This design was run with modified .lib files in place of the original ASAP7 PDK's. Gate delays, capacitances and power were changed (see the excerpt below), so these are not the results of the original ASAP7. The PDK's .lef, .gds and wire RC files are unchanged.

### src/rtl/peripheral_timer.sv
// peripheral_timer
//   Timer/counter slave on the peripheral bus. Decodes a 4 KB window and
//   exposes CONFIG, PRESCALE, RELOAD, COUNT and STATUS. It runs a prescaled
//   32-bit down-counter with periodic and one-shot modes, a sticky underflow
//   flag and a level interrupt.
//
// Ports
//   wb_clk_i                  system clock
//   wb_rst_i                  synchronous active-high reset
//   peripheralBus_we          write strobe, single-cycle commit
//   peripheralBus_oe          read strobe, held while busy is high
//   peripheralBus_address     byte address, register offset = address[4:2]
//   peripheralBus_byteSelect  write byte lanes
//   peripheralBus_dataWrite   write data
//   peripheralBus_busy        stall during the first cycle of a read
//   peripheralBus_dataRead    read data, 0 whenever this slave is not driving
//   timer_irq                 level interrupt = flag & irqEnable
//
// Read handshake FSM
//   state   | meaning
//   RD_IDLE | no read in flight; a selected oe raises busy and latches data
//   RD_PEND | latched data on dataRead, busy low, return to idle

module peripheral_timer #(
    parameter logic [23:0] BASE_ADDRESS = 24'h000000
) (
    input  logic        wb_clk_i,
    input  logic        wb_rst_i,
    input  logic        peripheralBus_we,
    input  logic        peripheralBus_oe,
    input  logic [23:0] peripheralBus_address,
    input  logic [3:0]  peripheralBus_byteSelect,
    input  logic [31:0] peripheralBus_dataWrite,
    output logic        peripheralBus_busy,
    output logic [31:0] peripheralBus_dataRead,
    output logic        timer_irq
);

    typedef enum logic [0:0] {RD_IDLE, RD_PEND} rd_state_t;

    rd_state_t   r_rd_state;
    rd_state_t   w_rd_state_next;
    logic [31:0] r_rd_latch;

    logic        r_enable;
    logic        r_one_shot;
    logic        r_irq_en;
    logic [15:0] r_prescale;
    logic [31:0] r_reload;
    logic [31:0] r_count;
    logic        r_flag;
    logic [15:0] r_pre_count;

    logic        w_sel;
    logic [2:0]  w_offset;
    logic        w_wr;
    logic        w_rd_start;
    logic [31:0] w_mask;
    logic [2:0]  w_cfg_old;
    logic [2:0]  w_cfg_new;
    logic        w_tick;
    logic        w_underflow;
    logic [31:0] w_rd_mux;
    logic        w_unused;

    assign w_sel      = (peripheralBus_address[23:12] == BASE_ADDRESS[23:12]);
    assign w_offset   = peripheralBus_address[4:2];
    assign w_wr       = peripheralBus_we & w_sel;
    assign w_rd_start = peripheralBus_oe & w_sel & (r_rd_state == RD_IDLE);
    assign w_unused   = &{1'b0, peripheralBus_address[11:5], peripheralBus_address[1:0]};

    assign w_mask = {{8{peripheralBus_byteSelect[3]}}, {8{peripheralBus_byteSelect[2]}},
                     {8{peripheralBus_byteSelect[1]}}, {8{peripheralBus_byteSelect[0]}}};

    assign w_cfg_old = {r_irq_en, r_one_shot, r_enable};
    assign w_cfg_new = (w_cfg_old & ~w_mask[2:0]) | (peripheralBus_dataWrite[2:0] & w_mask[2:0]);

    // >= rather than == so that lowering PRESCALE below the running count
    // ticks immediately instead of waiting for a 16-bit wrap.
    assign w_tick      = r_enable & (r_pre_count >= r_prescale);
    assign w_underflow = w_tick & (r_count == 32'd0);

    assign timer_irq = r_flag & r_irq_en;

    // Timer and register file. Bus writes come after the tick logic so a
    // write to the same register in the same cycle takes precedence.
    always_ff @(posedge wb_clk_i) begin
        if (wb_rst_i) begin
            r_enable    <= 1'b0;
            r_one_shot  <= 1'b0;
            r_irq_en    <= 1'b0;
            r_prescale  <= '0;
            r_reload    <= '0;
            r_count     <= '0;
            r_flag      <= 1'b0;
            r_pre_count <= '0;
        end else begin
            if (!r_enable || w_tick) begin
                r_pre_count <= '0;
            end else begin
                r_pre_count <= r_pre_count + 16'd1;
            end

            if (w_tick) begin
                if (r_count != 32'd0) begin
                    r_count <= r_count - 32'd1;
                end else begin
                    r_flag <= 1'b1;
                    if (r_one_shot) begin
                        r_enable <= 1'b0;
                    end else begin
                        r_count <= r_reload;
                    end
                end
            end

            if (w_wr) begin
                case (w_offset)
                    3'd0: begin
                        {r_irq_en, r_one_shot, r_enable} <= w_cfg_new;
                        if (w_cfg_new[0] && !r_enable) begin
                            r_pre_count <= '0;
                        end
                    end
                    3'd1: r_prescale <= (r_prescale & ~w_mask[15:0])
                                      | (peripheralBus_dataWrite[15:0] & w_mask[15:0]);
                    3'd2: r_reload <= (r_reload & ~w_mask) | (peripheralBus_dataWrite & w_mask);
                    3'd3: r_count  <= (r_count & ~w_mask) | (peripheralBus_dataWrite & w_mask);
                    3'd4: begin
                        // A simultaneous underflow keeps the flag set.
                        if (peripheralBus_byteSelect[0] && peripheralBus_dataWrite[0] && !w_underflow) begin
                            r_flag <= 1'b0;
                        end
                    end
                    default: ;
                endcase
            end
        end
    end

    always_comb begin
        w_rd_mux = 32'd0;
        case (w_offset)
            3'd0:    w_rd_mux = {29'd0, r_irq_en, r_one_shot, r_enable};
            3'd1:    w_rd_mux = {16'd0, r_prescale};
            3'd2:    w_rd_mux = r_reload;
            3'd3:    w_rd_mux = r_count;
            3'd4:    w_rd_mux = {31'd0, r_flag};
            default: w_rd_mux = 32'd0;
        endcase
    end

    always_ff @(posedge wb_clk_i) begin
        if (wb_rst_i) begin
            r_rd_state <= RD_IDLE;
            r_rd_latch <= '0;
        end else begin
            r_rd_state <= w_rd_state_next;
            if (w_rd_start) begin
                r_rd_latch <= w_rd_mux;
            end
        end
    end

    always_comb begin
        w_rd_state_next = RD_IDLE;
        case (r_rd_state)
            RD_IDLE: w_rd_state_next = w_rd_start ? RD_PEND : RD_IDLE;
            RD_PEND: w_rd_state_next = RD_IDLE;
            default: w_rd_state_next = RD_IDLE;
        endcase
    end

    // An early oe drop in RD_PEND drives nothing; the FSM still returns to idle.
    always_comb begin
        peripheralBus_busy     = 1'b0;
        peripheralBus_dataRead = 32'd0;
        case (r_rd_state)
            RD_IDLE: peripheralBus_busy = w_rd_start;
            RD_PEND: if (peripheralBus_oe) peripheralBus_dataRead = r_rd_latch;
            default: ;
        endcase
    end

endmodule

### config.mk
export PLATFORM = asap7
export DESIGN_NAME = peripheral_timer
export DESIGN_NICKNAME = d
export VERILOG_FILES = /design/src/rtl/peripheral_timer.sv
export SDC_FILE = /design/constraint.sdc
export NUM_CORES = 1
export LEC_CHECK = 0
export BUFFER_PORTS_ARGS = -buffer_cell BUFx4_ASAP7_75t_R
export CAP_MARGIN = 20
export CORE_ASPECT_RATIO = 1.2
export CORE_MARGIN = 2
export CORE_UTILIZATION = 35
export CORNER = TC
export DETAILED_ROUTE_END_ITERATION = 16
export PLACE_DENSITY = 0.58
export SLEW_MARGIN = 20
export SYNTH_ARGS = -nofsm -noshare
export SYNTH_HDL_FRONTEND = slang
export SYNTH_SLANG_ARGS = --single-unit
export TC_NLDM_LIB_FILES = /design/modified/asap7sc7p5t_AO_RVT_TT_nldm_211120.lib /design/modified/asap7sc7p5t_INVBUF_RVT_TT_nldm_220122.lib /design/modified/asap7sc7p5t_OA_RVT_TT_nldm_211120.lib /design/modified/asap7sc7p5t_SIMPLE_RVT_TT_nldm_211120.lib /design/modified/asap7sc7p5t_SEQ_RVT_TT_nldm_220123.lib
### constraint.sdc
# times in ps, capacitances in fF
create_clock -name wb_clk_i -period 640 [get_ports wb_clk_i]
set_input_delay 64 -clock wb_clk_i [delete_from_list [all_inputs] [get_ports wb_clk_i]]
set_output_delay 64 -clock wb_clk_i [all_outputs]
set_load 1 [all_outputs]
### asap7_excerpts/config.mk
# From asap7/config.mk (excerpt)
# The design's config.mk overrides what is set with ?=.
export DONT_USE_CELLS          = *x1p*_ASAP7* *xp*_ASAP7*
export DONT_USE_CELLS          += SDF* ICG*
export PLACE_DENSITY ?= 0.60
export MIN_ROUTING_LAYER       ?= M2
export MIN_CLK_ROUTING_LAYER   ?= M4
export MAX_ROUTING_LAYER       ?= M7
### asap7_excerpts/tech.lef
# From asap7/lef/asap7_tech_1x_201209.lef (excerpt)
LAYER M1
  TYPE ROUTING ;
  DIRECTION VERTICAL ;
  PITCH 0.036 ;
  WIDTH 0.018 ;
END M1
LAYER M2
  TYPE ROUTING ;
  DIRECTION HORIZONTAL ;
  WIDTH 0.018 ;
  PITCH 0.045 0.036 ;
END M2
LAYER M3
  TYPE ROUTING ;
  DIRECTION VERTICAL ;
  PITCH 0.036 ;
  WIDTH 0.018 ;
END M3
LAYER M4
  TYPE ROUTING ;
  DIRECTION HORIZONTAL ;
  PITCH 0.048 ;
  WIDTH 0.024 ;
END M4
LAYER M5
  TYPE ROUTING ;
  DIRECTION VERTICAL ;
  PITCH 0.048 ;
  WIDTH 0.024 ;
END M5
LAYER M6
  TYPE ROUTING ;
  DIRECTION HORIZONTAL ;
  PITCH 0.064 ;
  WIDTH 0.032 ;
END M6
LAYER M7
  TYPE ROUTING ;
  DIRECTION VERTICAL ;
  PITCH 0.064 ;
  WIDTH 0.032 ;
  TYPE ROUTING ;
  DIRECTION VERTICAL ;
END M7
# From asap7/lef/asap7sc7p5t_28_R_1x_220121a.lef (excerpt)
SITE asap7sc7p5t
  CLASS CORE ;
  SIZE 0.054 BY 0.270 ;
END asap7sc7p5t
### asap7_excerpts/setRC.tcl
# From asap7/setRC.tcl (excerpt)
# Resistance in kohm and capacitance in fF, per um of wire. Final timing uses extracted values instead.
set_layer_rc -layer M2 -resistance 4.62311E-02 -capacitance 1.84542E-01
set_layer_rc -layer M3 -resistance 3.63251E-02 -capacitance 1.53955E-01
set_layer_rc -layer M4 -resistance 2.03083E-02 -capacitance 1.89434E-01
set_layer_rc -layer M5 -resistance 1.93005E-02 -capacitance 1.71593E-01
set_layer_rc -layer M6 -resistance 1.18619E-02 -capacitance 1.76146E-01
set_layer_rc -layer M7 -resistance 1.25311E-02 -capacitance 1.47030E-01
set_wire_rc -signal -resistance 3.23151E-02 -capacitance 1.73323E-01
set_wire_rc -clock -resistance 5.13971E-02 -capacitance 1.44549E-01
### asap7_excerpts/modified/cells.lib
/* modified .lib (not the original values) */
/* Excerpt of the modified library that the flow read. Cells: for some kinds of gate, the type with
   the most total area after synthesis (run 1). It also covers part of the worst setup path after
   synthesis (run 1). Delay tables are given for some arcs of that path, cut to the rows and columns
   near its slews and loads. Of an arc's conditions, only those that set its delay on the path are
   kept. The other tables are samples, cut to their first index points. Units and nominal
   conditions, the same in each file, are given once. Other cells, attributes and tables are
   omitted. */
/* /design/modified/asap7sc7p5t_AO_RVT_TT_nldm_211120.lib (modified) */
library (asap7sc7p5t_AO_RVT_TT_nldm_211120) {
  delay_model : table_lookup;
  capacitive_load_unit (1,ff);
  leakage_power_unit : "1pW";
  time_unit : "1ps";
  voltage_unit : "1V";
  nom_voltage : 0.7;
  lu_table_template (delay_template_7x7_x1) {
    variable_1 : input_net_transition;
    variable_2 : total_output_net_capacitance;
  }
  cell (AO21x1_ASAP7_75t_R) {
    area : 0.08748;
    leakage_power () {
      value : 154.093;
    }
    pin (Y) {
      direction : output;
      function : "(A1 * A2) + (B)";
      max_capacitance : 46.08;
    }
    pin (A1) {
      direction : input;
      capacitance : 0.578266;
    }
    pin (A2) {
      direction : input;
      capacitance : 0.592821;
    }
    pin (B) {
      direction : input;
      capacitance : 0.593566;
    }
  }
  cell (AO32x1_ASAP7_75t_R) {
    area : 0.11664;
    pin (Y) {
      direction : output;
      function : "(A1 * A2 * A3) + (B1 * B2)";
      max_capacitance : 46.08;
      timing () {
        related_pin : "A1";
        timing_sense : positive_unate;
        timing_type : combinational;
        when : "(A2 * A3 * B1 * !B2)";
        cell_fall (delay_template_7x7_x1) {
          index_1 ("5, 10, 20");
          index_2 ("0.72, 1.44, 2.88");
          values ( \
            "36.3161, 40.9183, 48.628", \
            "37.9879, 42.5669, 50.2816", \
            "41.2888, 45.8872, 53.5946" \
          );
        }
      }
    }
    pin (A1) {
      direction : input;
      capacitance : 0.522495;
    }
    pin (A2) {
      direction : input;
      capacitance : 0.433547;
    }
    pin (A3) {
      direction : input;
      capacitance : 0.48394;
    }
    pin (B1) {
      direction : input;
      capacitance : 0.460773;
    }
    pin (B2) {
      direction : input;
      capacitance : 0.417178;
    }
  }
  cell (AOI211x1_ASAP7_75t_R) {
    area : 0.17496;
    pin (Y) {
      direction : output;
      function : "(!A1 * !B * !C) + (!A2 * !B * !C)";
      max_capacitance : 46.08;
      timing () {
        related_pin : "A2";
        timing_sense : negative_unate;
        timing_type : combinational;
        cell_rise (delay_template_7x7_x1) {
          index_1 ("10, 20, 40");
          index_2 ("1.44, 2.88, 5.76");
          values ( \
            "25.5056, 36.983, 59.6972", \
            "28.3651, 39.9235, 62.7233", \
            "32.8681, 45.2423, 68.1557" \
          );
        }
      }
    }
    pin (A1) {
      direction : input;
      capacitance : 0.854206;
    }
    pin (A2) {
      direction : input;
      capacitance : 0.94126;
    }
    pin (B) {
      direction : input;
      capacitance : 0.915899;
    }
    pin (C) {
      direction : input;
      capacitance : 1.00276;
    }
  }
}
/* /design/modified/asap7sc7p5t_INVBUF_RVT_TT_nldm_220122.lib (modified) */
library (asap7sc7p5t_INVBUF_RVT_TT_nldm_211120) {
  lu_table_template (delay_template_7x7_x1) {
    variable_1 : input_net_transition;
    variable_2 : total_output_net_capacitance;
  }
  cell (BUFx2_ASAP7_75t_R) {
    area : 0.0729;
    leakage_power () {
      value : 207.368;
    }
    pin (Y) {
      direction : output;
      function : "A";
      max_capacitance : 92.16;
      timing () {
        related_pin : "A";
        timing_sense : positive_unate;
        timing_type : combinational;
        cell_rise (delay_template_7x7_x1) {
          index_1 ("80, 160, 320");
          index_2 ("1.44, 2.88, 5.76");
          values ( \
            "40.5716, 44.6461, 51.7534", \
            "51.794, 56.225, 63.4486", \
            "65.9827, 71.1158, 78.8783" \
          );
        }
      }
    }
    pin (A) {
      direction : input;
      capacitance : 0.518251;
    }
  }
  cell (INVx1_ASAP7_75t_R) {
    area : 0.04374;
    leakage_power () {
      value : 63.9485;
    }
    pin (Y) {
      direction : output;
      function : "!A";
      max_capacitance : 46.08;
      timing () {
        related_pin : "A";
        timing_sense : negative_unate;
        timing_type : combinational;
        cell_fall (delay_template_7x7_x1) {
          index_1 ("40, 80");
          index_2 ("0.72, 1.44, 2.88");
          values ( \
            "22.4246, 30.1202, 41.5456", \
            "29.3342, 40.0833, 56.1023" \
          );
        }
      }
    }
    pin (A) {
      direction : input;
      capacitance : 0.570334;
    }
  }
}
/* /design/modified/asap7sc7p5t_OA_RVT_TT_nldm_211120.lib (modified) */
library (asap7sc7p5t_OA_RVT_TT_nldm_211120) {
  lu_table_template (delay_template_7x7_x1) {
    variable_1 : input_net_transition;
    variable_2 : total_output_net_capacitance;
  }
  power_lut_template (power_template_7x7_x1) {
    variable_1 : input_transition_time;
    variable_2 : total_output_net_capacitance;
  }
  cell (OA211x2_ASAP7_75t_R) {
    area : 0.11664;
    leakage_power () {
      value : 231.331;
    }
    pin (Y) {
      direction : output;
      function : "(A1 * B * C) + (A2 * B * C)";
      max_capacitance : 92.16;
      timing () {
        related_pin : "A1";
        timing_sense : positive_unate;
        timing_type : combinational;
        cell_rise (delay_template_7x7_x1) {
          index_1 ("20, 40, 80");
          index_2 ("1.44, 2.88");
          values ( \
            "39.9669, 45.3848", \
            "47.4825, 52.9224", \
            "58.4688, 64.0083" \
          );
        }
      }
      internal_power () {
        related_pin : "C";
        when : "(!A1 * A2 * B)";
        rise_power (power_template_7x7_x1) {
          index_1 ("5, 10, 20");
          index_2 ("1.44, 2.88");
          values ( \
            "0.27915, 0.288319", \
            "0.276226, 0.285602", \
            "0.274144, 0.282801" \
          );
        }
      }
    }
    pin (A1) {
      direction : input;
      capacitance : 0.492973;
    }
    pin (A2) {
      direction : input;
      capacitance : 0.522077;
    }
    pin (B) {
      direction : input;
      capacitance : 0.39775;
    }
    pin (C) {
      direction : input;
      capacitance : 0.408499;
    }
  }
  cell (OA31x2_ASAP7_75t_R) {
    area : 0.2187;
    pin (Y) {
      direction : output;
      function : "(A1 * B1) + (A2 * B1) + (A3 * B1)";
      max_capacitance : 92.16;
      timing () {
        related_pin : "A3";
        timing_sense : positive_unate;
        timing_type : combinational;
        cell_rise (delay_template_7x7_x1) {
          index_1 ("5, 10, 20");
          index_2 ("1.44, 2.88");
          values ( \
            "32.8282, 37.9219", \
            "34.6076, 39.7444", \
            "38.5089, 43.5948" \
          );
        }
      }
    }
    pin (A1) {
      direction : input;
      capacitance : 0.890574;
    }
    pin (A2) {
      direction : input;
      capacitance : 0.89518;
    }
    pin (A3) {
      direction : input;
      capacitance : 1.07428;
    }
    pin (B1) {
      direction : input;
      capacitance : 0.506818;
    }
  }
}
/* /design/modified/asap7sc7p5t_SIMPLE_RVT_TT_nldm_211120.lib (modified) */
library (asap7sc7p5t_SIMPLE_RVT_TT_nldm_211120) {
  lu_table_template (delay_template_7x7_x1) {
    variable_1 : input_net_transition;
    variable_2 : total_output_net_capacitance;
  }
  power_lut_template (power_template_7x7_x1) {
    variable_1 : input_transition_time;
    variable_2 : total_output_net_capacitance;
  }
  cell (AND3x1_ASAP7_75t_R) {
    area : 0.08748;
    leakage_power () {
      value : 120.912;
    }
    pin (Y) {
      direction : output;
      function : "(A * B * C)";
      max_capacitance : 46.08;
      timing () {
        related_pin : "A";
        timing_sense : positive_unate;
        timing_type : combinational;
        cell_rise (delay_template_7x7_x1) {
          index_1 ("5, 10");
          index_2 ("0.72, 1.44, 2.88");
          values ( \
            "22.5603, 26.4562, 33.1188", \
            "23.895, 27.8396, 34.4257" \
          );
        }
      }
    }
    pin (A) {
      direction : input;
      capacitance : 0.778477;
    }
    pin (B) {
      direction : input;
      capacitance : 0.72998;
    }
    pin (C) {
      direction : input;
      capacitance : 0.729023;
    }
  }
  cell (MAJx2_ASAP7_75t_R) {
    area : 0.13122;
    leakage_power () {
      value : 367.719;
    }
    pin (Y) {
      direction : output;
      function : "(A * B) + (A * C) + (B * C)";
      max_capacitance : 92.16;
      timing () {
        related_pin : "A";
        timing_sense : positive_unate;
        timing_type : combinational;
        cell_rise (delay_template_7x7_x1) {
          index_1 ("5, 10");
          index_2 ("1.44, 2.88, 5.76");
          values ( \
            "34.8904, 41.0816, 51.5938", \
            "37.2654, 43.4443, 53.956" \
          );
        }
      }
    }
    pin (A) {
      direction : input;
      capacitance : 0.681285;
    }
    pin (B) {
      direction : input;
      capacitance : 1.28559;
    }
    pin (C) {
      direction : input;
      capacitance : 1.09327;
    }
  }
  cell (NAND2x1_ASAP7_75t_R) {
    area : 0.08748;
    leakage_power () {
      value : 187.033;
    }
    pin (Y) {
      direction : output;
      function : "(!A) + (!B)";
      max_capacitance : 46.08;
      timing () {
        related_pin : "A";
        timing_sense : negative_unate;
        timing_type : combinational;
        cell_rise (delay_template_7x7_x1) {
          index_1 ("5, 10");
          index_2 ("0.72, 1.44");
          values ( \
            "12.1412, 15.6093", \
            "14.1482, 17.7302" \
          );
        }
      }
      internal_power () {
        related_pin : "B";
        rise_power (power_template_7x7_x1) {
          index_1 ("5, 10");
          index_2 ("0.72, 1.44, 2.88");
          values ( \
            "0.234613, 0.243946, 0.251505", \
            "0.225383, 0.232695, 0.241153" \
          );
        }
      }
    }
    pin (A) {
      direction : input;
      capacitance : 1.21793;
    }
    pin (B) {
      direction : input;
      capacitance : 1.21811;
    }
  }
  cell (NOR2x1_ASAP7_75t_R) {
    area : 0.08748;
    leakage_power () {
      value : 121.453;
    }
    pin (Y) {
      direction : output;
      function : "(!A * !B)";
      max_capacitance : 46.08;
      timing () {
        related_pin : "A";
        timing_sense : negative_unate;
        timing_type : combinational;
        cell_rise (delay_template_7x7_x1) {
          index_1 ("5, 10, 20");
          index_2 ("0.72, 1.44, 2.88");
          values ( \
            "9.30614, 12.1194, 17.6615", \
            "10.8138, 13.6492, 19.2202", \
            "13.2076, 16.3627, 21.9635" \
          );
        }
      }
    }
    pin (A) {
      direction : input;
      capacitance : 1.24169;
    }
    pin (B) {
      direction : input;
      capacitance : 1.2613;
    }
  }
  cell (OR3x1_ASAP7_75t_R) {
    area : 0.08748;
    leakage_power () {
      value : 136.325;
    }
    pin (Y) {
      direction : output;
      function : "(A) + (B) + (C)";
      max_capacitance : 46.08;
      timing () {
        related_pin : "A";
        timing_sense : positive_unate;
        timing_type : combinational;
        cell_rise (delay_template_7x7_x1) {
          index_1 ("5, 10, 20");
          index_2 ("0.72, 1.44, 2.88");
          values ( \
            "13.7038, 16.8559, 22.8461", \
            "15.4298, 18.5759, 24.5756", \
            "18.3911, 21.5448, 27.5511" \
          );
        }
      }
    }
    pin (A) {
      direction : input;
      capacitance : 0.739386;
    }
    pin (B) {
      direction : input;
      capacitance : 0.691328;
    }
    pin (C) {
      direction : input;
      capacitance : 0.691685;
    }
  }
  cell (XNOR2x2_ASAP7_75t_R) {
    area : 0.16038;
    leakage_power () {
      value : 402.113;
    }
    pin (Y) {
      direction : output;
      function : "(A * B) + (!A * !B)";
      max_capacitance : 92.16;
      timing () {
        related_pin : "A";
        timing_sense : positive_unate;
        timing_type : combinational;
        when : "B";
        cell_rise (delay_template_7x7_x1) {
          index_1 ("5, 10, 20");
          index_2 ("1.44, 2.88");
          values ( \
            "22.1207, 25.8538", \
            "23.287, 27.0197", \
            "25.5579, 29.2783" \
          );
        }
      }
    }
    pin (A) {
      direction : input;
      capacitance : 1.29363;
    }
    pin (B) {
      direction : input;
      capacitance : 1.25066;
    }
  }
}
/* /design/modified/asap7sc7p5t_SEQ_RVT_TT_nldm_220123.lib (modified) */
library (asap7sc7p5t_SEQ_RVT_TT_nldm_220123) {
  lu_table_template (delay_template_7x7) {
    variable_1 : input_net_transition;
    variable_2 : total_output_net_capacitance;
  }
  power_lut_template (passive_power_template_7x1) {
    variable_1 : input_transition_time;
  }
  cell (DFFHQNx1_ASAP7_75t_R) {
    area : 0.2916;
    leakage_power () {
      value : 319.334;
    }
    pin (QN) {
      direction : output;
      function : "IQN";
      max_capacitance : 46.08;
      timing () {
        related_pin : "CLK";
        timing_sense : non_unate;
        timing_type : rising_edge;
        cell_rise (delay_template_7x7) {
          index_1 ("5, 10, 20");
          index_2 ("2.88, 5.76");
          values ( \
            "65.6644, 80.3028", \
            "67.5706, 82.207", \
            "71.1553, 85.7929" \
          );
        }
      }
    }
    pin (CLK) {
      direction : input;
      capacitance : 0.617157;
      internal_power () {
        when : "(!D * !QN)";
        fall_power (passive_power_template_7x1) {
          index_1 ("5, 10");
          values ( \
            "0.958308, 0.952576" \
          );
        }
      }
    }
    pin (D) {
      direction : input;
      capacitance : 0.726469;
    }
    ff (IQN,IQNN) {
      clocked_on : "CLK";
      next_state : "!D";
    }
  }
}
The following results are with the modified .lib, not the original.
## Yosys cells after proc, flatten, opt, wreduce, memory -nomap -nowiden

Cells that the tools add are included.

- Word-level logic and storage cells: 76
- Output and inout bits: 34
- Input port bits: 64
- Bits in registers: 133

- Mux-type cells: 25
- Equality and inequality tests: 4
- Bitwise gates (word level): 21
- Magnitude comparators: 1
- Add/sub/neg operators: 2
- Reductions and logical operators: 13

Operator list:

| cell | count |
|---|---|
| 32-bit 2-to-1 mux | 7 |
| 32-bit one-hot mux with 5 select lines | 1 |
| 32-bit bitwise AND | 3 |
| 16-bit 2-to-1 mux | 4 |
| 32-bit OR | 2 |
| 16-bit bitwise AND | 2 |
| 32-bit logical NOT | 1 |
| 32-bit NOT | 1 |
| 32-bit nonzero test | 1 |
| 32-bit by 1-bit subtractor with 32-bit output (second input constant) | 1 |
| 16-bit by 1-bit adder with 16-bit output (second input constant) | 1 |
| 16-bit >= comparator | 1 |
| 16-bit NOT | 1 |
| 16-bit OR | 1 |
| 12-bit logical NOT | 1 |
| 1-bit 2-to-1 mux | 12 |
| 1-bit bitwise AND | 6 |
| 3-bit bitwise AND | 2 |
| 3-bit by 2-bit == test with 1-bit output (second input constant) | 2 |
| 2-bit AND reduction | 3 |
| 3-bit by 1-bit == test with 1-bit output (second input constant) | 1 |
| 3-bit == test (second input constant) | 1 |
| 1-bit logical AND | 3 |
| 3-bit logical NOT | 1 |
| other kinds (6) | 7 |

## Longest topological paths before layout

Gate-level depths: netlist (run 1).

- Word-level depth: 8
- Mapped depth: 10
- Depth with buffers taken out: 7

## Least setup slack after synthesis (run 1)

OpenSTA, ideal clock, no wires.

- Path type: register to register
- From: reg r_pre_count[3]
- To: reg r_count[4]
- Path buffers: 1
- Arrival: 436.7 ps
- Required time: 617.2 ps
- Library setup time: 22.8 ps
- Clock period less this slack: 459.5 ps
- Setup slack: 180.5 ps
- Cell stages (with the launch flop): 9
- Cell sequence: DFFHQNx1 -> INVx1 -> OA222x2 -> AO222x2 -> AO32x1 -> AOI211x1 -> BUFx2 -> OA211x2 -> OA31x2

- Word-level cells in the longest chain between the ends: 5

Ends and longest elaborated chain:

| item | RTL line | source |
|---|---|---|
| start, declared | 52 | `logic [15:0] r_pre_count;` |
| start signal, assigned | 101 | `r_pre_count <= r_pre_count + 16'd1;` |
| 16-bit >= comparator * | 80 | `assign w_tick = r_enable & (r_pre_count >= r_prescale);` |
| 1-bit bitwise AND * | 80 |  |
| 32-bit 2-to-1 mux * | 104 | `if (w_tick) begin` |
| 32-bit 2-to-1 mux | 118 | `case (w_offset)` |
| 32-bit 2-to-1 mux * | 117 | `if (w_wr) begin` |
| end signal, assigned | 106 | `r_count <= r_count - 32'd1;` |
| end signal, assigned | 112 | `r_count <= r_reload;` |
| end signal, assigned | 128 | `3'd3: r_count <= (r_count & ~w_mask) \| (peripheralBus_dataWrite & w_mask);` |
| end, declared | 50 | `logic [31:0] r_count;` |

Every way passes the cells marked *; elsewhere a longest branch is shown, timed or not.
A chain may end at the register's enable or synchronous reset.

## Worst setup path in the final report (run 1)

- From: reg r_count[3]
- To: reg r_count[9]

- Word-level cells in the longest chain between the ends: 5
- Elaborated cells on any way between the ends: 6
- Those cells by class: add/sub: 1; mux: 4; reduce/logical: 1

Ends and longest elaborated chain:

| item | RTL line | source |
|---|---|---|
| 32-bit by 1-bit subtractor with 32-bit output or 32-bit nonzero test (tied branches) | 106, 105 |  |
| 32-bit 2-to-1 mux * | 105 | `if (r_count != 32'd0) begin` |
| 32-bit 2-to-1 mux * | 104 |  |
| 32-bit 2-to-1 mux | 118 |  |
| 32-bit 2-to-1 mux * | 117 |  |

Marked as above.

## The excerpt's cells in the synthesized netlist (run 1)

Instances and area:

| cell type | count | area of all instances (µm²) |
|---|---|---|
| DFFHQNx1 | 133 | 38.783 |
| OA211x2 | 99 | 11.547 |
| NAND2x1 | 107 | 9.360 |
| BUFx2 | 78 | 5.686 |
| NOR2x1 | 56 | 4.899 |
| XNOR2x2 | 29 | 4.651 |
| AND3x1 | 45 | 3.937 |
| AO21x1 | 34 | 2.974 |
| OR3x1 | 32 | 2.799 |
| OA31x2 | 11 | 2.406 |
| INVx1 | 49 | 2.143 |
| AOI211x1 | 6 | 1.050 |
| AO32x1 | 5 | 0.583 |
| MAJx2 | 2 | 0.262 |
| other types (27) | 241 | 29.364 |
| total | 927 | 120.445 |

## Worst setup path after synthesis (run 1), arc by arc

OpenSTA, ideal clock, no wires.

- Path type: register to register
- Clock arrival at the launching flip-flop: 0.0 ps

Arc by arc:

| cell type | pins | transitions | slew at the input (ps) | fanout | load (fF) | arc delay (ps) |
|---|---|---|---|---|---|---|
| DFFHQNx1 | CLK to QN | rise to rise | 0.0 | 5 | 4.20 | 70.5 |
| INVx1 | A to Y | rise to fall | 52.7 | 2 | 0.96 | 27.5 |
| OA222x2 | C2 to Y | fall to fall | 30.7 | 1 | 0.61 | 47.5 |
| AO222x2 | C1 to Y | fall to fall | 14.2 | 1 | 0.52 | 53.2 |
| AO32x1 | A1 to Y | fall to fall | 16.9 | 2 | 1.83 | 47.0 |
| AOI211x1 | A2 to Y | fall to rise | 26.0 | 9 | 5.20 | 59.9 |
| BUFx2 | A to Y | rise to rise | 102.1 | 10 | 4.88 | 52.8 |
| OA211x2 | A1 to Y | rise to rise | 31.8 | 1 | 1.07 | 43.0 |
| OA31x2 | A3 to Y | rise to rise | 18.5 | 1 | 0.73 | 35.4 |

- Arrival: 436.7 ps
- Required time: 617.2 ps
- Setup slack: 180.5 ps

The following results are with the modified .lib, not the original.
==> flow_summary.json, run 1 <==
{
  "status": "finished, final reports clean",
  "required_ps": 725,
  "relSlewSlack_pct": 38.85,
  "holdBufCountCts": 0,
  "cts_buffer_depth": 2,
  "setup_viol": 0,
  "fp.dieW_um": 20.93,
  "fin_crit_sh_pct": 83.26,
  "fin_nets": 1023,
  "antenna_cells": 0,
  "syn_area_per_cell_um2": 0.1299,
  "via_per_inst": 8.045,
  "final_cell_mix": "133 x DFFHQNx1, 107 x NAND2x1, 99 x OA211x2, 89 x BUFx4, 56 x NOR2x1",
  "post-cts-setup-buffer-count": 0,
  "leakage_uw": 0.2108,
  "path_class": "flip-flop to flip-flop",
  "synth_area_um2": 120.4,
  "core_area_um2": 336.6,
  "fmax_mhz": 1877,
  "gp_congestion": 0.5664,
  "rows": 74,
  "yosysUniqueCellTypes": 41,
  "ant_nets": 0,
  "cp-end-kind": "flip-flop",
  "synth_compound_area_share_pct": 29.88,
  "cellPowerDensity_nw_per_um2": 6694,
  "cts_root_buf": "BUFx4",
  "drc": 0,
  "ys.flop_type": "DFFHQNx1",
  "syn_nets": 991,
  "synth-seq-cells": 133,
  "async_flop_share_pct": 0,
  "worstSkewPairLatency_ps": 103,
  "boundaryPins": 98,
  "syn_to_final_growth_pct": 12.19,
  "setup_tns_ps": 0,
  "detail_route.iter0.violations": 180,
  "drive_gt1_share_pct": 39.61,
  "port_buffers": 88,
  "synth_xor_area_share_pct": 4.794,
  "grt_usage_pct": 7.403,
  "critPathLaunchType": "flip-flop",
  "htree_num_levels": 4,
  "die_area_um2": 509.1,
  "max-cap-violations": 0,
  "start_util_pct": 35.78,
  "yosys.area_share.adder_pct": 0.2179,
  "vias": 9010,
  "wl_mm": 3.164,
  "crit_fanout": 17,
  "tightest_slew_ps": 195.7,
  "period_needed_ps": 532.9,
  "maxSlewViolCount": 0,
  "grt_setup_unrepaired": "no",
  "grt_overflow_total": 0,
  "final_common_cell": "DFFHQNx1",
  "whs_ps": 14.13,
  "hold_class": "input port to flip-flop",
  "grt_pass1_wl_mm": 4.706,
  "grt_pass1_vias": 8045,
  "finClkSkew_ps": 8.367,
  "cts_buffers": 17,
  "die_h_um": 24.32,
  "drt_pass1_iterations": 6,
  "grt_start_max_net_pins": 49,
  "dp_hpwl_mm": 2.315,
  "wl_per_cell_um": 2.825,
  "finalHoldViolCount": 0,
  "syn_inst": 927,
  "yosys.area_share.simple_pct": 25.44,
  "cp.arrival_ps": 618,
  "vdd_drop_max_mv": 2.723,
  "synth_comb_area_leader": "compound AO/OA/AOI/OAI gates",
  "cts-resized-gates": 0,
  "yosysSeqAreaShare_pct": 32.20,
  "cts_tree": "done",
  "synth_warnings": 1,
  "clock-sinks": 133,
  "clk_pin_slew_ps": 22
}
## worst paths after layout
check	from	to	slack (ps)	depth (start not counted)
min reg2reg	r_rd_latch[2]	r_rd_latch[2]	76	1
max reg2reg	r_count[3]	r_count[9]	107	8
max	r_count[3]	r_count[9]	107	8
min	peripheralBus_dataWrite[20]	r_reload[20]	14	2
## flip-flops by register name, indices dropped and copies added, names as in the netlist
signal       cells
r_reload        32
r_pre_count     16
r_count         32
r_rd_latch      32
r_flag           1
r_irq_en         1
r_enable         1
r_prescale      16
r_rd_state       1
r_one_shot       1
## cell type report
type,instances,area (um2)
clock buffers,24,5.730
clock inverters,8,1.035
fillers,1643,201.5
inverters,50,2.245
multi-input cells,654,72.67
flip-flops and latches,133,38.78
well taps,148,4.316
repair buffers,103,10.35
## critical path: stages, from the launching register on
cell      delay (ps)
DFFHQNx1          92
AND5x2            68
AND3x1            82
NAND3x1           34
OR3x1             49
NAND2x1           24
BUFx3             53
OA21x2            59
OA211x2           45
## through the flow
stage / utilization (%) / cells / total power, uW / instance area [um2] / setup slack, ps
6_report: 40.14 / 1120 / 904.6 / 135.1 / 107.1
3_3_place_gp: 38.13 / 1088 / 460.5 / 128.4 / 111.9
4_1_cts: 40.14 / 1120 / 907.6 / 135.1 / 113.1
5_1_grt: 40.14 / 1120 / 915.6 / 135.1 / 96.59
2_1_floorplan: - / 927 / 444.1 / 120.4 / 180.5
3_5_place_dp: 38.13 / 1088 / 460.5 / 128.4 / 107.3
## cell usage after synthesis (10+ instances only)
| master | count | share of area, % |
|---|---|---|
| NAND2x1 | 107 | 7.8 |
| NOR2x1 | 56 | 4.1 |
| AOI221x1 | 13 | 2.2 |
| DFFHQNx1 | 133 | 32 |
| OR3x1 | 32 | 2.3 |
| AND4x1 | 30 | 2.5 |
| INVx1 | 49 | 1.8 |
| AO21x1 | 34 | 2.5 |
| XNOR2x2 | 29 | 3.9 |
| BUFx3 | 11 | 0.80 |
| OA31x2 | 11 | 2.0 |
| OA21x2 | 39 | 3.3 |
| OA22x2 | 10 | 1.2 |
| OR4x1 | 14 | 1.2 |
| BUFx2 | 78 | 4.7 |
| OA211x2 | 99 | 9.6 |
| OAI22x1 | 30 | 3.6 |
| AND2x2 | 30 | 2.2 |
| AND3x1 | 45 | 3.3 |
## where the power goes
| group | total, uW | switching (uW) | internal, uW |
|---|---|---|---|
| clock network | 461 | 128 | 333 |
| registers | 409 | 0.0146 | 409 |
| logic | 34.8 | 16.4 | 18.2 |
| total | 905 | 145 | 760 |
## cells by family (layout without fill, tap and decap cells)
family          after synthesis  in the layout
buf+inv                     140            185
fa+ha+maj                     2              2
simple gates                335            335
compound gates              281            281
xor+xnor                     36             36
flops                       133            133
## layer usage
| metal | routed length, um | GRT usage [%] | up-vias |
|---|---|---|---|
| M7 | 0 | 0 | - |
| M6 | 0 | 0 | 0 |
| M5 | 139 | 2.539 | 4 |
| M4 | 237 | 2.167 | 93 |
| M3 | 1601 | 15.40 | 449 |
| M2 | 1186 | 15.80 | 5046 |
| M1 | - | - | 3418 |
Power figures use the tool's default switching activity.
==> inputs of run 2 (changes only) <==
--- a/config.mk
+++ b/config.mk
@@ -12,7 +12,7 @@
 export CORE_UTILIZATION = 35
 export CORNER = TC
 export DETAILED_ROUTE_END_ITERATION = 16
-export PLACE_DENSITY = 0.58
+export PLACE_DENSITY = 0.6
 export SLEW_MARGIN = 20
 export SYNTH_ARGS = -nofsm -noshare
 export SYNTH_HDL_FRONTEND = slang
==> constraint.sdc (replaced) <==
# times in ps, capacitances in fF
create_clock -name wb_clk_i -period 445 [get_ports wb_clk_i]
set_input_delay 44.5 -clock wb_clk_i [delete_from_list [all_inputs] [get_ports wb_clk_i]]
set_output_delay 44.5 -clock wb_clk_i [all_outputs]
set_load 1 [all_outputs]
The following results are with the modified .lib, not the original.
==> flow_summary.json, run 2 (same netlist as run 1, synthesis figures left out) <==
{
  "period_needed_ps": 439.0,
  "tightest_slew_ps": 175.3,
  "crit_fanout": 16,
  "power_frac_seq_pct": 47.2,
  "fp.dieW_um": 20.93,
  "maxSlewViolCount": 0,
  "clk_pin_slew_ps": 21,
  "wl_mm": 3.197,
  "wl_m2_mm": 1.207,
  "wl_m3_mm": 1.661,
  "final_cells": 1227,
  "finalHoldViolCount": 0,
  "drt_pass1_iterations": 4,
  "cp-end-kind": "flip-flop",
  "grt_setup_unrepaired": "yes",
  "start_util_pct": 35.78,
  "leakage_uw": 0.2390,
  "cellPowerDensity_nw_per_um2": 8570,
  "final_cell_area_um2": 145.3,
  "critPathLaunchType": "flip-flop",
  "path_class": "flip-flop to flip-flop",
  "boundaryPins": 98,
  "die_h_um": 24.32,
  "cpMaxStageDelayCell": "DFFHQNx1",
  "dpl-instance-area_um2": 134.8,
  "cp.arrival_ps": 524,
  "critPathMaxStageDelay_ps": 65,
  "via_per_inst": 7.722,
  "comb_power_share_pct": 4.8,
  "grt_overflow_total": 0,
  "cts_root_buf": "BUFx4",
  "pwr-share-clk_pct": 48.0,
  "htree_num_levels": 4,
  "dp_hpwl_mm": 2.392,
  "wl_per_cell_um": 2.606,
  "fin_crit_sh_pct": 98.66,
  "sw_frac_of_total_pct": 18.43,
  "worstSkewPairLatency_ps": 102,
  "place_inst": 1156,
  "power.switching_uw": 229.4,
  "dr_wl_m4_um": 218,
  "crit_family": "compound AO/OA/AOI/OAI gates",
  "finClkSkew_ps": 8.131,
  "finalPower_uw": 1245,
  "cts_buffer_depth": 2,
  "status": "finished, final reports clean",
  "die_area_um2": 509.1,
  "detail_route.iter0.violations": 259,
  "required_ps": 530,
  "drive_gt1_share_pct": 46.25,
  "clock-sinks": 133,
  "power.internal_uw": 1015,
  "core_area_um2": 336.6,
  "vias": 9475,
  "grt_pass1_wl_mm": 4.680,
  "gp_congestion": 0.5751,
  "grt_usage_pct": 7.319,
  "path_cells": "INVx2 -> OA222x2 -> AO222x2 -> AO32x1 -> AOI211x1 -> BUFx3 -> BUFx6f -> OA211x2 -> OA31x2",
  "setup_viol": 0,
  "antenna_cells": 0,
  "port_buffers": 88,
  "fmax_mhz": 2278,
  "drc": 0,
  "vdd_drop_max_mv": 3.039,
  "final_common_cell": "DFFHQNx1",
  "top_regs": "r_count x32, r_rd_latch x32, r_reload x32",
  "whs_ps": 10.70,
  "relSlewSlack_pct": 45.23,
  "cts_buffers": 17,
  "grt_pass1_vias": 8444,
  "syn_to_final_growth_pct": 20.60,
  "max-cap-violations": 0,
  "final_cell_mix": "132 x DFFHQNx1, 107 x NAND2x1, 99 x OA211x2, 89 x BUFx4, 77 x BUFx3",
  "ant_nets": 0,
  "fill_cells": 1701,
  "cp.buffers_inverters": 3,
  "fin_nets": 1130,
  "grt_start_max_net_pins": 42,
  "rows": 74,
  "cts_tree": "done",
  "hold_class": "input port to flip-flop"
}
==> run 2: worst paths after layout <==
kind	from	to	slack (ps)	depth (start not counted)
setup reg to reg	r_pre_count[1]	r_count[2]	6	9
setup / recovery	r_pre_count[1]	r_count[2]	6	9
hold / removal	peripheralBus_byteSelect[3]	r_count[31]	11	3
hold reg to reg	r_rd_latch[1]	r_rd_latch[1]	77	1
==> run 2: cell type report <==
type / count / area [um2] / area share [%]
multi-input combinational: 654 / 72.68 / 50.03
sequential: 133 / 38.80 / 26.71
timing repair buffer: 210 / 19.95 / 13.73
clock buffer: 20 / 4.447 / 3.061
tap: 148 / 4.316 / 2.971
clock inverter: 12 / 2.741 / 1.887
inverter: 50 / 2.333 / 1.606
==> run 2: worst reg2reg max path, stage delays in order (launching register included) <==
cell and delay [ps]:
DFFHQNx1 65, INVx2 23, OA222x2 44, AO222x2 55, AO32x1 48, AOI211x1 34, BUFx3 36, BUFx6f 36
OA211x2 47, OA31x2 36
==> run 2: metal layers <==
metal	track usage [%]	share of wire (%)	vias up
M3	15.66	52	429
M4	1.569	6.8	79
M5	2.122	3.4	0
M2	15.97	38	5335
M7	0	0	-
M6	0	0	0
M1	-	-	3632
==> run 2: through the flow <==
stage / util, % / setup TNS, ps / setup slack [ps]
floorplan: - / -12.10 / -6.426
global placement: 40.05 / 0 / 7.609
detailed placement: 40.05 / 0 / 8.241
CTS: 42.85 / 0 / 3.683
global route: 43.15 / -17.82 / -6.275
finish: 43.15 / 0 / 5.964
==> run 2: repair_timing <==
action	in CTS	in global routing
hold buffers	31	1
setup buffers	0	3
endpoints found under the setup margin	0	29
hold endpoints to repair	61	1
gates resized for setup	0	15
==> run 2: power groups by stage <==
stage	clock network [uW]	logic, uW	registers [uW]
floorplan	0	26.4	612
detailed placement	0	52.6	612
global placement	0	52.6	612
global route	613	61.8	587
finish	598	60.0	587
CTS	600	59.9	587
==> inputs of run 3 (changes only) <==
--- a/config.mk
+++ b/config.mk
@@ -5,14 +5,15 @@
 export SDC_FILE = /design/constraint.sdc
 export NUM_CORES = 1
 export LEC_CHECK = 0
-export BUFFER_PORTS_ARGS = -buffer_cell BUFx4_ASAP7_75t_R
 export CAP_MARGIN = 20
 export CORE_ASPECT_RATIO = 1.2
 export CORE_MARGIN = 2
 export CORE_UTILIZATION = 35
 export CORNER = TC
 export DETAILED_ROUTE_END_ITERATION = 16
-export PLACE_DENSITY = 0.6
+export DONT_BUFFER_PORTS = 1
+export PLACE_DENSITY = 0.57
+export REMOVE_ABC_BUFFERS = 1
 export SLEW_MARGIN = 20
 export SYNTH_ARGS = -nofsm -noshare
 export SYNTH_HDL_FRONTEND = slang
The following results are with the modified .lib, not the original.
==> flow_summary.json, run 3 (same netlist as run 1, synthesis figures left out) <==
{
  "status": "complete, but fails checks",
  "violations": "negative hold slack",
  "setup_viol": 0,
  "maxSlewViolCount": 0,
  "hold_class": "input port to flip-flop",
  "htree_num_levels": 4,
  "final_cell_mix": "133 x DFFHQNx1, 129 x BUFx2, 107 x NAND2x1, 99 x OA211x2, 72 x BUFx3",
  "cp.arrival_ps": 536,
  "required_ps": 539,
  "place_inst": 1065,
  "cellPowerDensity_nw_per_um2": 8726,
  "port_buffers": 0,
  "crit_fanout": 31,
  "post-route-util_pct": 42.18,
  "post-cts-setup-buffer-count": 0,
  "clk_pin_slew_ps": 22,
  "power_frac_seq_pct": 47.4,
  "leakage_uw": 0.2318,
  "grt_setup_unrepaired": "yes",
  "final_common_cell": "DFFHQNx1",
  "cts_root_buf": "BUFx4",
  "drt_pass1_iterations": 4,
  "grt_start_max_net_pins": 42,
  "die_area_um2": 509.1,
  "cts_buffers": 17,
  "drive_gt1_share_pct": 45.78,
  "fin_crit_sh_pct": 99.28,
  "crit_start": "r_pre_count[1]",
  "cp-end-kind": "flip-flop",
  "wl_per_cell_um": 2.657,
  "power.internal_uw": 1035,
  "finalPower_uw": 1239,
  "dp_slack_ps": 10.79,
  "setup_tns_ps": 0,
  "fmax_mhz": 2263,
  "syn_to_final_growth_pct": 17.89,
  "min_from": "wb_rst_i",
  "fin_nets": 1129,
  "power.switching_uw": 203.7,
  "vias": 9518,
  "tightest_slew_ps": 201.7,
  "core_area_um2": 336.6,
  "pwr-share-clk_pct": 49.6,
  "critPathLaunchType": "flip-flop",
  "fin_ws_ps": 3.184,
  "fp.dieW_um": 20.93,
  "vdd_drop_max_mv": 3.886,
  "via_per_inst": 7.770,
  "wl_mm": 3.255,
  "drc": 0,
  "worstSkewPairLatency_ps": 104,
  "comb_power_share_pct": 2.9,
  "gp_congestion": 0.5487,
  "grt_pass1_wl_mm": 4.860,
  "die_h_um": 24.32,
  "dp_hpwl_mm": 2.282,
  "ant_nets": 0,
  "antenna_cells": 0,
  "rows": 74,
  "max-cap-violations": 0,
  "path_class": "flip-flop to flip-flop",
  "start_util_pct": 35.78,
  "cts_buffer_depth": 2,
  "grt_pass1_vias": 8697,
  "rr_worst_depth": 8,
  "boundaryPins": 98,
  "grt_usage_pct": 7.578,
  "finalHoldViolCount": 16,
  "whs_ps": -47.02,
  "grt_overflow_total": 0,
  "detail_route.iter0.violations": 217,
  "regToRegSetupSlack_ps": 3,
  "r2r-start": "r_pre_count[1]",
  "cts_tree": "done",
  "final_cells": 1225,
  "period_needed_ps": 441.8,
  "clock-sinks": 133,
  "finClkSkew_ps": 8.361,
  "relSlewSlack_pct": 36.97,
  "holdPathStages": 1,
  "top_regs": "r_count x32, r_rd_latch x32, r_reload x32",
  "sw_frac_of_total_pct": 16.44
}
## run 3: cell types whose count changed in the layout (fill, tap and decap cells not counted), moves of 2 or more
cell,delta
BUFx2,+97
BUFx4,-88
BUFx3,-5
BUFx6f,-5
CKINVDCx8,-3
INVx3,+3
INVx8,-3
BUFx10,+2
BUFx4f,-2
CKINVDCx5p33,+2
INVx1,+2
INVx2,-2
## run 3: power by group through the flow
stage	clock network, uW	logic (uW)	registers (uW)
global route	629	37.6	587
detailed placement	0	19.2	612
finish	615	36.3	588
CTS	617	35.9	588
global placement	0	19.1	612
floorplan	0	13.9	612
## run 3: final timing paths
check / end
setup / recovery: r_count[30]
hold / removal: r_flag
setup reg to reg: r_count[30]
hold reg to reg: r_pre_count[15]
## run 3: stage by stage
step                cell area, um2  hold slack, ps
floorplan                    113.7           40.84
global placement             125.5           46.01
detailed placement           125.5           46.34
CTS                          141.6          -54.13
global route                 142.0          -54.38
finish                       142.0          -47.02
## run 3: cell type report
class | instances | area (um2)
inverter | 50 | 2.304
fill | 1705 | 194.6
tap | 148 | 4.316
multi-input combinational | 654 | 72.67
clock inverter | 9 | 1.735
timing repair buffer | 209 | 17.10
sequential | 133 | 38.78
clock buffer | 22 | 5.088
## run 3: repair_timing
action,CTS,global route
gates resized for setup,1,8
hold endpoints to repair,94,19
setup endpoints to repair,1,24
hold buffers,127,2
## run 3: worst max-delay path, cell delays in order (launching register included)
cell and delay, ps:
DFFHQNx1 64, INVx2 27, OA222x2 49, AO222x2 36, AO32x1 44, AOI211x1 37
BUFx10 48, OA21x2 58, OA221x2 55
## run 3: layer usage
metal,GRT usage [%],routed length (um),vias up
M1,-,-,3629
M5,2.122,115,2
M7,0,0,-
M4,1.945,255,99
M6,0,0,0
M3,16.11,1648,517
M2,16.41,1236,5271
